### config.mk
export PLATFORM = asap7
export DESIGN_NAME = sensor_acquisition
export DESIGN_NICKNAME = d
export VERILOG_FILES = /design/src/rtl/temperature_pkg.sv /design/src/rtl/acq_timeout_counter.sv /design/src/rtl/sensor_acquisition.sv
export SDC_FILE = /design/constraint.sdc
export NUM_CORES = 1
export LEC_CHECK = 0
export BUFFER_PORTS_ARGS = -buffer_cell BUFx2_ASAP7_75t_R
export CORE_UTILIZATION = 53
export CORNER = TC
export CTS_BUF_LIST = BUFx16f_ASAP7_75t_R
export CTS_CLUSTER_DIAMETER = 8
export DETAILED_ROUTE_END_ITERATION = 16
export GPL_TIMING_DRIVEN = 0
export HOLD_SLACK_MARGIN = 5.0
export PLACE_DENSITY = 0.78
export SYNTH_ARGS = -nofsm -noshare
export SYNTH_HDL_FRONTEND = slang
export SYNTH_HIERARCHICAL = 1
export SYNTH_MINIMUM_KEEP_SIZE = 0
export SYNTH_SLANG_ARGS = --single-unit
### constraint.sdc
# times in ps, capacitances in fF
create_clock -name clk_i -period 290 [get_ports clk_i]
set_input_delay 43.5 -clock clk_i [delete_from_list [all_inputs] [get_ports clk_i]]
set_output_delay 43.5 -clock clk_i [all_outputs]
set_load 0.5 [all_outputs]
### src/rtl/temperature_pkg.sv
// Purpose: shared constants and FSM state type for the sensor acquisition block.
// Latency: n/a (types and constants only).
// Backpressure: n/a.
package temperature_pkg;

    localparam int NUM_SENSORS  = 5;
    localparam int TEMP_W       = 8;
    localparam int SENSOR_IDX_W = 3;
    localparam int CNT_W        = 8;
    localparam logic [TEMP_W-1:0] TEMP_MAX = 8'd125;

    typedef enum logic [2:0] {
        IDLE,
        REQ,
        WAIT,
        NEXT,
        PUBLISH
    } acq_state_t;

endpackage

### src/rtl/acq_timeout_counter.sv
// Purpose: per-sensor response timeout; loadable down-counter with an expiry flag.
// Latency: load takes effect next cycle; zero is combinational from the count.
// Backpressure: none; decrements whenever dec is high and the count is nonzero.
module acq_timeout_counter #(
    parameter int CNT_W = 8
) (
    input  logic             clk,
    input  logic             rst,
    input  logic             load,
    input  logic [CNT_W-1:0] load_val,
    input  logic             dec,
    output logic             zero
);

    logic [CNT_W-1:0] cnt;

    // Reload on request, otherwise count down and stick at zero.
    always_ff @(posedge clk or posedge rst) begin
        if (rst) begin
            cnt <= '0;
        end else if (load) begin
            cnt <= load_val;
        end else if (dec && (cnt != '0)) begin
            cnt <= cnt - 1'b1;
        end
    end

    // High when the decrement in this cycle lands on zero (count is 1 or 0),
    // so a WAIT lasting exactly load_val cycles ends on this flag.
    assign zero = (cnt[CNT_W-1:1] == '0);

endmodule

### src/rtl/sensor_acquisition.sv
// Purpose: polls 5 temperature sensors over a shared req/ack bus and publishes a full frame atomically.
// Latency: 17 cycles start-to-frame_valid when every sensor acks one cycle after req; 5*(TIMEOUT+2)+2 if all time out.
// Backpressure: none downstream; start_i ignored while busy; SENSOR_RANGE_CHECK_EN adds range_err_o and rejects readings > 125.
module sensor_acquisition
    import temperature_pkg::*;
#(
    parameter int TIMEOUT = 16
) (
    input  logic                          clk_i,
    input  logic                          rst_i,
    input  logic                          start_i,
    output logic                          req_o,
    output logic [SENSOR_IDX_W-1:0]       sel_o,
    input  logic                          ack_i,
    input  logic [TEMP_W-1:0]             data_i,
    output logic [NUM_SENSORS*TEMP_W-1:0] sensors_data_o,
    output logic [NUM_SENSORS-1:0]        sensors_en_o,
    output logic                          frame_valid_o,
    output logic                          busy_o
`ifdef SENSOR_RANGE_CHECK_EN
    ,
    output logic                          range_err_o
`endif
);

    localparam logic [CNT_W-1:0]        TIMEOUT_LD = CNT_W'(TIMEOUT);
    localparam logic [SENSOR_IDX_W-1:0] LAST_IDX   = SENSOR_IDX_W'(NUM_SENSORS - 1);

    acq_state_t                    state;
    logic [SENSOR_IDX_W-1:0]       idx;
    logic [NUM_SENSORS*TEMP_W-1:0] shadow_data;
    logic [NUM_SENSORS-1:0]        shadow_en;
    logic                          tmo_zero;
    logic                          in_range;

    acq_timeout_counter #(
        .CNT_W(CNT_W)
    ) u_timeout (
        .clk      (clk_i),
        .rst      (rst_i),
        .load     (state == REQ),
        .load_val (TIMEOUT_LD),
        .dec      (state == WAIT),
        .zero     (tmo_zero)
    );

`ifdef SENSOR_RANGE_CHECK_EN
    // Readings above the plausible maximum indicate a faulty sensor.
    assign in_range = (data_i <= TEMP_MAX);
`else
    assign in_range = 1'b1;
`endif

    // Scan sequencer; req_o/sel_o are registered and raised on entry to REQ
    // so the selected sensor sees the request during the REQ cycle itself.
    always_ff @(posedge clk_i or posedge rst_i) begin
        if (rst_i) begin
            state          <= IDLE;
            idx            <= '0;
            req_o          <= 1'b0;
            sel_o          <= '0;
            shadow_data    <= '0;
            shadow_en      <= '0;
            sensors_data_o <= '0;
            sensors_en_o   <= '0;
            frame_valid_o  <= 1'b0;
            busy_o         <= 1'b0;
`ifdef SENSOR_RANGE_CHECK_EN
            range_err_o    <= 1'b0;
`endif
        end else begin
            frame_valid_o <= 1'b0;
            case (state)
                IDLE: begin
                    if (start_i) begin
                        shadow_en <= '0;
                        idx       <= '0;
                        sel_o     <= '0;
                        req_o     <= 1'b1;
                        busy_o    <= 1'b1;
                        state     <= REQ;
                    end
                end
                REQ: begin
                    state <= WAIT;
                end
                WAIT: begin
                    // An ack on the expiry cycle still wins over the timeout.
                    if (ack_i) begin
                        shadow_data[idx*TEMP_W +: TEMP_W] <= in_range ? data_i : '0;
                        shadow_en[idx]                    <= in_range;
`ifdef SENSOR_RANGE_CHECK_EN
                        if (!in_range) begin
                            range_err_o <= 1'b1;
                        end
`endif
                        req_o <= 1'b0;
                        state <= NEXT;
                    end else if (tmo_zero) begin
                        shadow_data[idx*TEMP_W +: TEMP_W] <= '0;
                        shadow_en[idx]                    <= 1'b0;
                        req_o                             <= 1'b0;
                        state                             <= NEXT;
                    end
                end
                NEXT: begin
                    if (idx == LAST_IDX) begin
                        state <= PUBLISH;
                    end else begin
                        idx   <= idx + 1'b1;
                        sel_o <= idx + 1'b1;
                        req_o <= 1'b1;
                        state <= REQ;
                    end
                end
                PUBLISH: begin
                    sensors_data_o <= shadow_data;
                    sensors_en_o   <= shadow_en;
                    frame_valid_o  <= 1'b1;
                    busy_o         <= 1'b0;
                    state          <= IDLE;
                end
                default: begin
                    state  <= IDLE;
                    req_o  <= 1'b0;
                    busy_o <= 1'b0;
                end
            endcase
        end
    end

endmodule

==> reports/qor.yml, run 1 <==
status:
  outcome: "completed"
worst_setup_path:
  critPathMaxFanout: 10
  critPathKind: "register to register"
  required_ps: 319
  r2r_start: "u_timeout/cnt[1]$_DFFE_PP0P_"
  crit_arrival_ps: 316
  crit_start: "u_timeout/cnt[1]$_DFFE_PP0P_"
  reg2reg_slack_ps: 4
  reg2regPathDepth: 8
  cp-start-kind: "register"
  r2r-end: "shadow_data[8]$_DFFE_PP0P_"
  endpoint_kind: "register"
routing:
  routed-wl-m3_um: 667
  remaining_drc_errors: 0
  wl_per_cell_um: 1.70
  dr.pass1.iters: 3
  via_count: 4839
  totalWireLength_um: 1320
  wl_m4_um: 125
  via_per_inst: 6.24
  ant_nets: 0
  wl_m2_um: 482
  drt-initial-drc-count: 116
layout:
  final_common_cell: "TIEHIx1"
  utilization_pct: 68.3
  drive_gt1_share_pct: 38.6
  fillers: 686
  area.growth.synth_to_final_pct: 26.9
  fin_nets: 698
  diodes: 0
  most-common-layout-cells: "TIEHIx1, DFFASRHQNx1, OA21x2"
floorplanning:
  rows: 43
  die_w_um: 13.8
  die_height_um: 13.8
  core_area_um2: 136
  pin_count: 63
  dieArea_um2: 189
  initial_core_util_pct: 53.8
clocking:
  cts_root_buffer: "BUFx16f"
  insertion_delay_ps: 49
  clkSinkCount: 107
  h-tree-depth: 3
  cts_tree: "done"
  clk_pin_slew_worst_paths_ps: 12
  clockBufferDepth: 2
  numCtsBuffers: 9
pwr:
  ir_drop_mv: 8.57
  leakagePower_nw: 72.1
  power_density_mw_per_mm2: 22600
  p_total_mw: 2.11
placed_design:
  dp_hpwl_um: 958
  place.gp.congestion: 0.530
  io_buffers: 62
timing:
  slew_viol_final: 0
  max_slew_margin_pct: 62.4
  hold_viol_final: 0
  finalCritPeriodShare_pct: 98.8
  setup_violations: 0
  tns_ps: 0
  tightest_slew_ps: 120
  finalCriticalPeriod_ps: 286
  rsz0062_at_grt: "true"
  fin_skew_ps: 4.29
  fmax_ghz: 3.49
logic_synthesis:
  synth_ff_type: "DFFASRHQNx1"
  yosys_warnings: 33
  synth_area_um2: 73.2
  yosysSeqAreaShare_pct: 55.4
  netlist_instances: 475
  synthArstFlopShare_pct: 100
  ys_seq_elements: 107
  synth.avg_cell_area_um2: 0.154
  synth.distinct_cells: 37
global_route:
  grt_pass1_wl_um: 2170
  grt_max_degree: 39
  grt_overflow: 0
  grt_pass1_vias: 4532
  grt_use_total_pct: 8.77
run:
  maxCapViolations: 0
worst_hold_path:
  hp-class: "input pin to async pin"
## layout make-up
type,count,area [um2],area share [%]
Sequential cell,107,40.6,43.6
Multi-Input combinational cell,270,27.2,29.3
Timing Repair Buffer,88,7.61,8.19
Tie cell,115,5.03,5.41
Buffer,28,3.72,4.00
Inverter,67,3.08,3.31
Clock buffer,9,2.89,3.11
Tap cell,86,2.51,2.70
Clock inverter,6,0.335,0.361
## per-layer routing
metal / track usage [%] / up-vias / share of wire, %
M1: - / 1811 / -
M2: 20.2 / 2679 / 36
M3: 17.6 / 303 / 50
M4: 2.17 / 46 / 9.5
M5: 3.22 / 0 / 3.4
M6: 0 / 0 / 0
M7: 0 / - / 0
## Yosys cell counts, types with 3 or more instances
library cell / instances / area [um2]
BUFx4f: 4 / 0.467
BUFx2: 13 / 0.948
INVx1: 63 / 2.76
OA21x2: 87 / 8.88
AND2x2: 18 / 1.57
BUFx6f: 5 / 0.729
BUFx3: 5 / 0.437
DFFASRHQNx1: 107 / 40.6
AND3x1: 7 / 0.612
AO32x1: 5 / 0.583
NAND2x1: 90 / 7.87
OR5x1: 5 / 0.583
OA211x2: 6 / 0.700
INVx2: 3 / 0.175
AOI21x1: 4 / 0.467
OR3x1: 7 / 0.612
AO21x1: 9 / 0.787
OAI21x1: 7 / 0.816
NOR2x1: 6 / 0.525
## per-stage QoR
step	std cells	hold slack, ps	cell area (um2)	setup slack, ps
finish	776	13.1	93.0	3.50
global route	776	14.7	93.0	-0.0197
CTS	761	12.9	91.3	0.512
detailed placement	737	64.3	87.2	-33.7
global placement	735	62.4	86.6	-30.9
floorplan	587	39.1	79.5	-14.3
## state kept, by name, indices dropped and copies added, names as in the netlist, 3 cells and up
register,count
idx,3
sensors_data_o,40
sensors_en_o,5
shadow_data,40
shadow_en,5
state,3
u_timeout/cnt,8
## critical path, stage by stage, from the launching register on
cell	delay [ps]
DFFASRHQNx1	61
AND4x2	41
AND2x4	22
NOR2x2	15
OR5x1	46
BUFx6f	26
BUFx12f	20
NAND2x1	11
OA21x2	23
## timing repair
action / 4_1_cts / 5_1_grt
pin swaps: 3 / 4
setup endpoints to repair: 51 / 14
hold buffers: 0 / 0
setup buffers: 9 / 15
resized for setup: 3 / 2
## cell families (layout without fill, tap and decap cells)
kind of cell	count (synthesis)	count (layout)	synth area share [%]
buf+inv	95	198	7.98
xor+xnor	6	6	1.37
compound gates	122	122	17.4
simple gates	142	142	17.7
other cells	3	115	0.179
flops	107	107	55.4
## where the power goes
group	total (mW)	internal, mW	switching (mW)
registers	0.845	0.716	0.129
clock network	0.375	0.218	0.157
logic	0.885	0.503	0.382
total	2.11	1.44	0.669
## how the worst max path moves through the flow
| stage | end | cells past startpoint |
|---|---|---|
| 6_report | shadow_data[8]$_DFFE_PP0P_ | 8 |
| 3_3_place_gp | shadow_data[32]$_DFFE_PP0P_ | 8 |
| 2_1_floorplan | shadow_data[32]$_DFFE_PP0P_ | 8 |
| 3_5_place_dp | shadow_data[8]$_DFFE_PP0P_ | 8 |
| 4_1_cts | shadow_data[24]$_DFFE_PP0P_ | 8 |
| 5_1_grt | shadow_data[32]$_DFFE_PP0P_ | 8 |
No activity file was read; power rests on OpenSTA's default activity.
==> inputs of run 2 (changes only) <==
--- a/config.mk
+++ b/config.mk
@@ -13,7 +13,7 @@
 export DETAILED_ROUTE_END_ITERATION = 16
 export GPL_TIMING_DRIVEN = 0
 export HOLD_SLACK_MARGIN = 5.0
-export PLACE_DENSITY = 0.78
+export PLACE_DENSITY_LB_ADDON = 0.05
 export SYNTH_ARGS = -nofsm -noshare
 export SYNTH_HDL_FRONTEND = slang
 export SYNTH_HIERARCHICAL = 1
==> run 2 against run 1 <==
  * Clock-buffer cell count unchanged
  * Sequential power about the same
  * Sequential share of layout area up 0.20 points
  * Worst hold slack worse by 3.6 ps
  * First-iteration DRC count up 6.0%
==> reports/qor.yml, run 2 (synthesis gave the netlist of run 1 again) <==
clocking:
  cts_tree: "done"
  insertion_delay_ps: 49
  postCtsHoldBufs: 0
  clockBufferDepth: 2
  numCtsBuffers: 9
  clkSinkCount: 107
  cts_root_buffer: "BUFx16f"
  h-tree-depth: 3
  clk_pin_slew_worst_paths_ps: 12
global_route:
  grt_overflow: 0
  grt_use_total_pct: 9.03
  grt_max_degree: 48
  grt_pass1_wl_um: 2200
  grt_pass1_vias: 4550
worst_setup_path:
  cp-start-kind: "register"
  reg2regPathDepth: 8
  required_ps: 319
  critPathKind: "register to register"
  crit_arrival_ps: 313
  critPathMaxFanout: 10
  endpoint_kind: "register"
routing:
  routed-wl-m3_um: 700
  via_per_inst: 6.18
  via_count: 4786
  remaining_drc_errors: 0
  wl_m4_um: 110
  drt-initial-drc-count: 123
  wl_m2_um: 509
  dr.pass1.iters: 4
  totalWireLength_um: 1370
  ant_nets: 0
  wl_per_cell_um: 1.76
placed_design:
  io_buffers: 62
  dp_hpwl_um: 961
  placed_area_um2: 87.3
  place.gp.congestion: 0.542
timing:
  hold_viol_final: 0
  fin_skew_ps: 3.80
  max_slew_margin_pct: 78.1
  slew_viol_final: 0
  finalCriticalPeriod_ps: 284
  finalCritPeriodShare_pct: 97.9
  rsz0062_at_grt: "true"
  fmax_ghz: 3.52
  tightest_slew_ps: 70.0
  setup_violations: 0
layout:
  final_common_cell: "TIEHIx1"
  drive_gt1_share_pct: 38.2
  fin_nets: 696
  most-common-layout-cells: "TIEHIx1, DFFASRHQNx1, OA21x2"
  largestRegisters: "sensors_data_o: 40 flops, shadow_data: 40 flops, u_timeout/cnt: 8 flops"
  area.growth.synth_to_final_pct: 26.4
  fillers: 740
  diodes: 0
  postLayoutCellArea_um2: 92.5
floorplanning:
  dieArea_um2: 189
  die_height_um: 13.8
  die_w_um: 13.8
  initial_core_util_pct: 53.8
  pin_count: 63
  rows: 43
  core_area_um2: 136
run:
  maxCapViolations: 0
pwr:
  leakagePower_nw: 70.8
  p_total_mw: 2.10
  power_density_mw_per_mm2: 22700
  ir_drop_mv: 8.64
worst_hold_path:
  hp-class: "input pin to async pin"
status:
  outcome: "completed"
## run 2: cell types whose count changed in the layout (fill, tap and decap cells not counted)
cell / change
BUFx12f: -1
BUFx16f: -1
BUFx2: +1
BUFx24: +1
BUFx3: -1
BUFx6f: -2
INVx1: +1
INVx3: +1
INVx4: -1
## run 2: cell type report
type | count | area (um2) | share of cell area [%]
repair inverters | 1 | 0.0437 | 0.0473
multi-input cells | 270 | 27.2 | 29.4
clock buffers | 9 | 2.89 | 3.12
clock inverters | 6 | 0.335 | 0.362
repair buffers | 86 | 7.42 | 8.02
tie cells | 115 | 5.03 | 5.44
well taps | 86 | 2.51 | 2.71
plain buffers | 27 | 3.46 | 3.73
flip-flops and latches | 107 | 40.6 | 43.8
inverters | 67 | 3.06 | 3.31
## run 2: final timing paths
path	startpoint	to	slack, ps
worst max-delay path	u_timeout/cnt[7]$_DFFE_PP0P_	shadow_data[0]$_DFFE_PP0P_	6
worst min-delay path	rst_i	sensors_en_o[1]$_DFFE_PP0P_	9
worst max register to register	u_timeout/cnt[7]$_DFFE_PP0P_	shadow_data[0]$_DFFE_PP0P_	6
worst min register to register	shadow_data[30]$_DFFE_PP0P_	shadow_data[30]$_DFFE_PP0P_	62
max in group asynchronous	rst_i	idx[2]$_DFFE_PP0P_	171
min in group clk_i	start_i	busy_o$_DFFE_PP0P_	42
## run 2: through the flow
step	TNS (ps)	cells	setup WS (ps)	util (%)	hold slack [ps]
after global placement	-562	735	-32.0	63.6	60.5
after floorplan	-89.3	587	-14.3	-	39.1
after detailed placement	-550	737	-30.1	64.2	60.9
after global routing	-1.65	774	-1.65	68.0	8.11
after CTS	0	761	0.409	67.1	8.49
final	0	774	6.00	68.0	9.46
## run 2: repair_timing
item / in CTS / in global routing
setup endpoints to repair: 52 / 19
endpoints found under the hold margin: 0 / 0
setup buffers: 10 / 11
resized for setup: 2 / 2
gates cloned: 0 / 2
pin swaps: 1 / 4
## run 2: report_power, final
part / switching [mW] / leakage [nW] / internal (mW)
combinational: 0.380 / 47.9 / 0.496
sequential: 0.127 / 18.0 / 0.716
clock: 0.161 / 4.89 / 0.218
## run 2: metal layers
layer / global-route usage [%] / vias to the layer above / share of wire, %
M7: 0 / - / 0
M6: 0 / 0 / 0
M5: 3.39 / 0 / 3.3
M4: 2.20 / 47 / 8.1
M3: 18.6 / 257 / 51
M2: 20.2 / 2675 / 37
M1: - / 1807 / -
## run 2: critical path, stage by stage, from the launching register on
cell,delay (ps)
DFFASRHQNx1,60
AND4x2,41
AND2x4,22
NOR2x2,14
OR5x1,44
BUFx6f,25
BUFx12f,21
NAND2x2,10
OA21x2,23
==> inputs of run 3 (changes only) <==
--- a/config.mk
+++ b/config.mk
@@ -6,7 +6,7 @@
 export NUM_CORES = 1
 export LEC_CHECK = 0
 export BUFFER_PORTS_ARGS = -buffer_cell BUFx2_ASAP7_75t_R
-export CORE_UTILIZATION = 53
+export CORE_UTILIZATION = 56
 export CORNER = TC
 export CTS_BUF_LIST = BUFx16f_ASAP7_75t_R
 export CTS_CLUSTER_DIAMETER = 8
==> constraint.sdc (replaced) <==
# times in ps, capacitances in fF
create_clock -name clk_i -period 370 [get_ports clk_i]
set_input_delay 55.5 -clock clk_i [delete_from_list [all_inputs] [get_ports clk_i]]
set_output_delay 55.5 -clock clk_i [all_outputs]
set_load 0.5 [all_outputs]
==> run 3 against run 2 <==
  * Routed wire length shrank 2.8%
  * Worst hold slack better by 14 ps
  * Sequential power shrank 21%
==> reports/qor.yml, run 3 (synthesis gave the netlist of run 1 again) <==
status:
  outcome: "completed"
routing:
  totalWireLength_um: 1330
  via_per_inst: 6.35
  routed-wl-m3_um: 675
  wl_m2_um: 486
  via_count: 4771
  drt-initial-drc-count: 110
  wl_m4_um: 121
  ant_nets: 0
  dr.pass1.iters: 4
  remaining_drc_errors: 0
  wl_per_cell_um: 1.77
global_route:
  grt_overflow: 0
  grt_pass1_wl_um: 2200
  grt_pass1_vias: 4535
  grt_use_total_pct: 9.55
  grt_max_degree: 48
floorplanning:
  rows: 42
  pin_count: 63
  die_w_um: 13.4
  initial_core_util_pct: 56.7
  die_height_um: 13.4
  dieArea_um2: 180
  core_area_um2: 129
layout:
  most-common-layout-cells: "TIEHIx1, DFFASRHQNx1, NAND2x1"
  area.growth.synth_to_final_pct: 21.7
  diodes: 0
  fin_nets: 674
  fin_cells: 751
  largestRegisters: "sensors_data_o: 40 flops, shadow_data: 40 flops, u_timeout/cnt: 8 flops"
  final_common_cell: "TIEHIx1"
  drive_gt1_share_pct: 34.6
clocking:
  clk_pin_slew_worst_paths_ps: 12
  cts_tree: "done"
  postCtsHoldBufs: 0
  insertion_delay_ps: 49
  clkSinkCount: 107
  postCtsSetupRepairBufs: 0
  ctsResizeCount: 0
  numCtsBuffers: 9
  cts_root_buffer: "BUFx16f"
  clockBufferDepth: 2
  h-tree-depth: 3
timing:
  slew_viol_final: 0
  hold_viol_final: 0
  finalCriticalPeriod_ps: 347
  fin_skew_ps: 3.74
  setup_violations: 0
  max_slew_margin_pct: 76.4
  fmax_ghz: 2.88
  tightest_slew_ps: 75.7
  finalCritPeriodShare_pct: 93.8
  rsz0062_at_grt: "false"
run:
  maxCapViolations: 0
worst_setup_path:
  crit_arrival_ps: 376
  cp-start-kind: "register"
  endpoint_kind: "register"
  required_ps: 399
  critPathKind: "register to register"
  critPathMaxFanout: 10
placed_design:
  io_buffers: 62
  dp_hpwl_um: 979
  dp_cells: 735
  place.gp.congestion: 0.546
pwr:
  leakagePower_nw: 63.7
  ir_drop_mv: 6.32
  p_total_mw: 1.59
  power_density_mw_per_mm2: 17800
worst_hold_path:
  hp-class: "input pin to async pin"
-- run 3: cell types whose count changed in the layout (fill, tap and decap cells not counted), sizes merged --
cell / change
BUF: -21
-- run 3: power by group --
group / switching (mW) / leakage, nW / internal (mW)
Sequential: 0.106 / 18.0 / 0.561
Combinational: 0.274 / 40.8 / 0.349
Clock: 0.125 / 4.91 / 0.171
Total: 0.506 / 63.7 / 1.08
-- run 3: area by class of cell --
cell class | count | area, um2
multi-input combinational | 270 | 26.7
clock inverter | 7 | 0.379
buffer | 28 | 2.84
sequential | 107 | 40.6
tie | 115 | 5.03
tap | 84 | 2.45
timing repair buffer | 64 | 5.28
fill | 715 | 40.1
clock buffer | 9 | 2.89
inverter | 67 | 3.03
-- run 3: per-layer routing --
| metal | up-vias | share of wire [%] | global-route usage (%) |
|---|---|---|---|
| M1 | 1765 | - | - |
| M2 | 2686 | 37 | 21.6 |
| M3 | 274 | 51 | 19.6 |
| M4 | 46 | 9.1 | 2.44 |
| M5 | 0 | 3.2 | 3.27 |
| M6 | 0 | 0 | 0 |
| M7 | - | 0 | 0 |
-- run 3: worst max-delay path: stages (launching register included) --
cell	delay (ps)
DFFASRHQNx1	78
AND4x2	52
AND2x2	27
NOR2x1	19
OR5x1	54
BUFx3	30
BUFx4f	29
NAND2x1	13
OA21x2	23
-- run 3: per-stage QoR --
step	setup TNS, ps	setup slack, ps	hold WS [ps]	area [um2]	utilization (%)
floorplan	0	52.0	51.1	78.1	-
global placement	-3336	-37.6	60.2	85.1	65.9
detailed placement	0	32.4	61.4	85.9	66.5
CTS	0	26.9	22.3	89.2	69.0
global route	0	17.0	23.0	89.2	69.0
finish	0	22.8	23.1	89.2	69.0
-- run 3: path summary, 6_finish.rpt --
| path | slack [ps] | depth (start not counted) | start | endpoint |
|---|---|---|---|---|
| min in group clk_i | 53 | 3 | start_i | busy_o$_DFFE_PP0P_ |
| setup / recovery | 23 | 8 | u_timeout/cnt[1]$_DFFE_PP0P_ | shadow_data[9]$_DFFE_PP0P_ |
| setup reg to reg | 23 | 8 | u_timeout/cnt[1]$_DFFE_PP0P_ | shadow_data[9]$_DFFE_PP0P_ |
| hold / removal | 23 | 2 | rst_i | sensors_en_o[3]$_DFFE_PP0P_ |
| max in group asynchronous | 265 | 3 | rst_i | shadow_data[6]$_DFFE_PP0P_ |
| hold reg to reg | 61 | 1 | shadow_data[30]$_DFFE_PP0P_ | shadow_data[30]$_DFFE_PP0P_ |
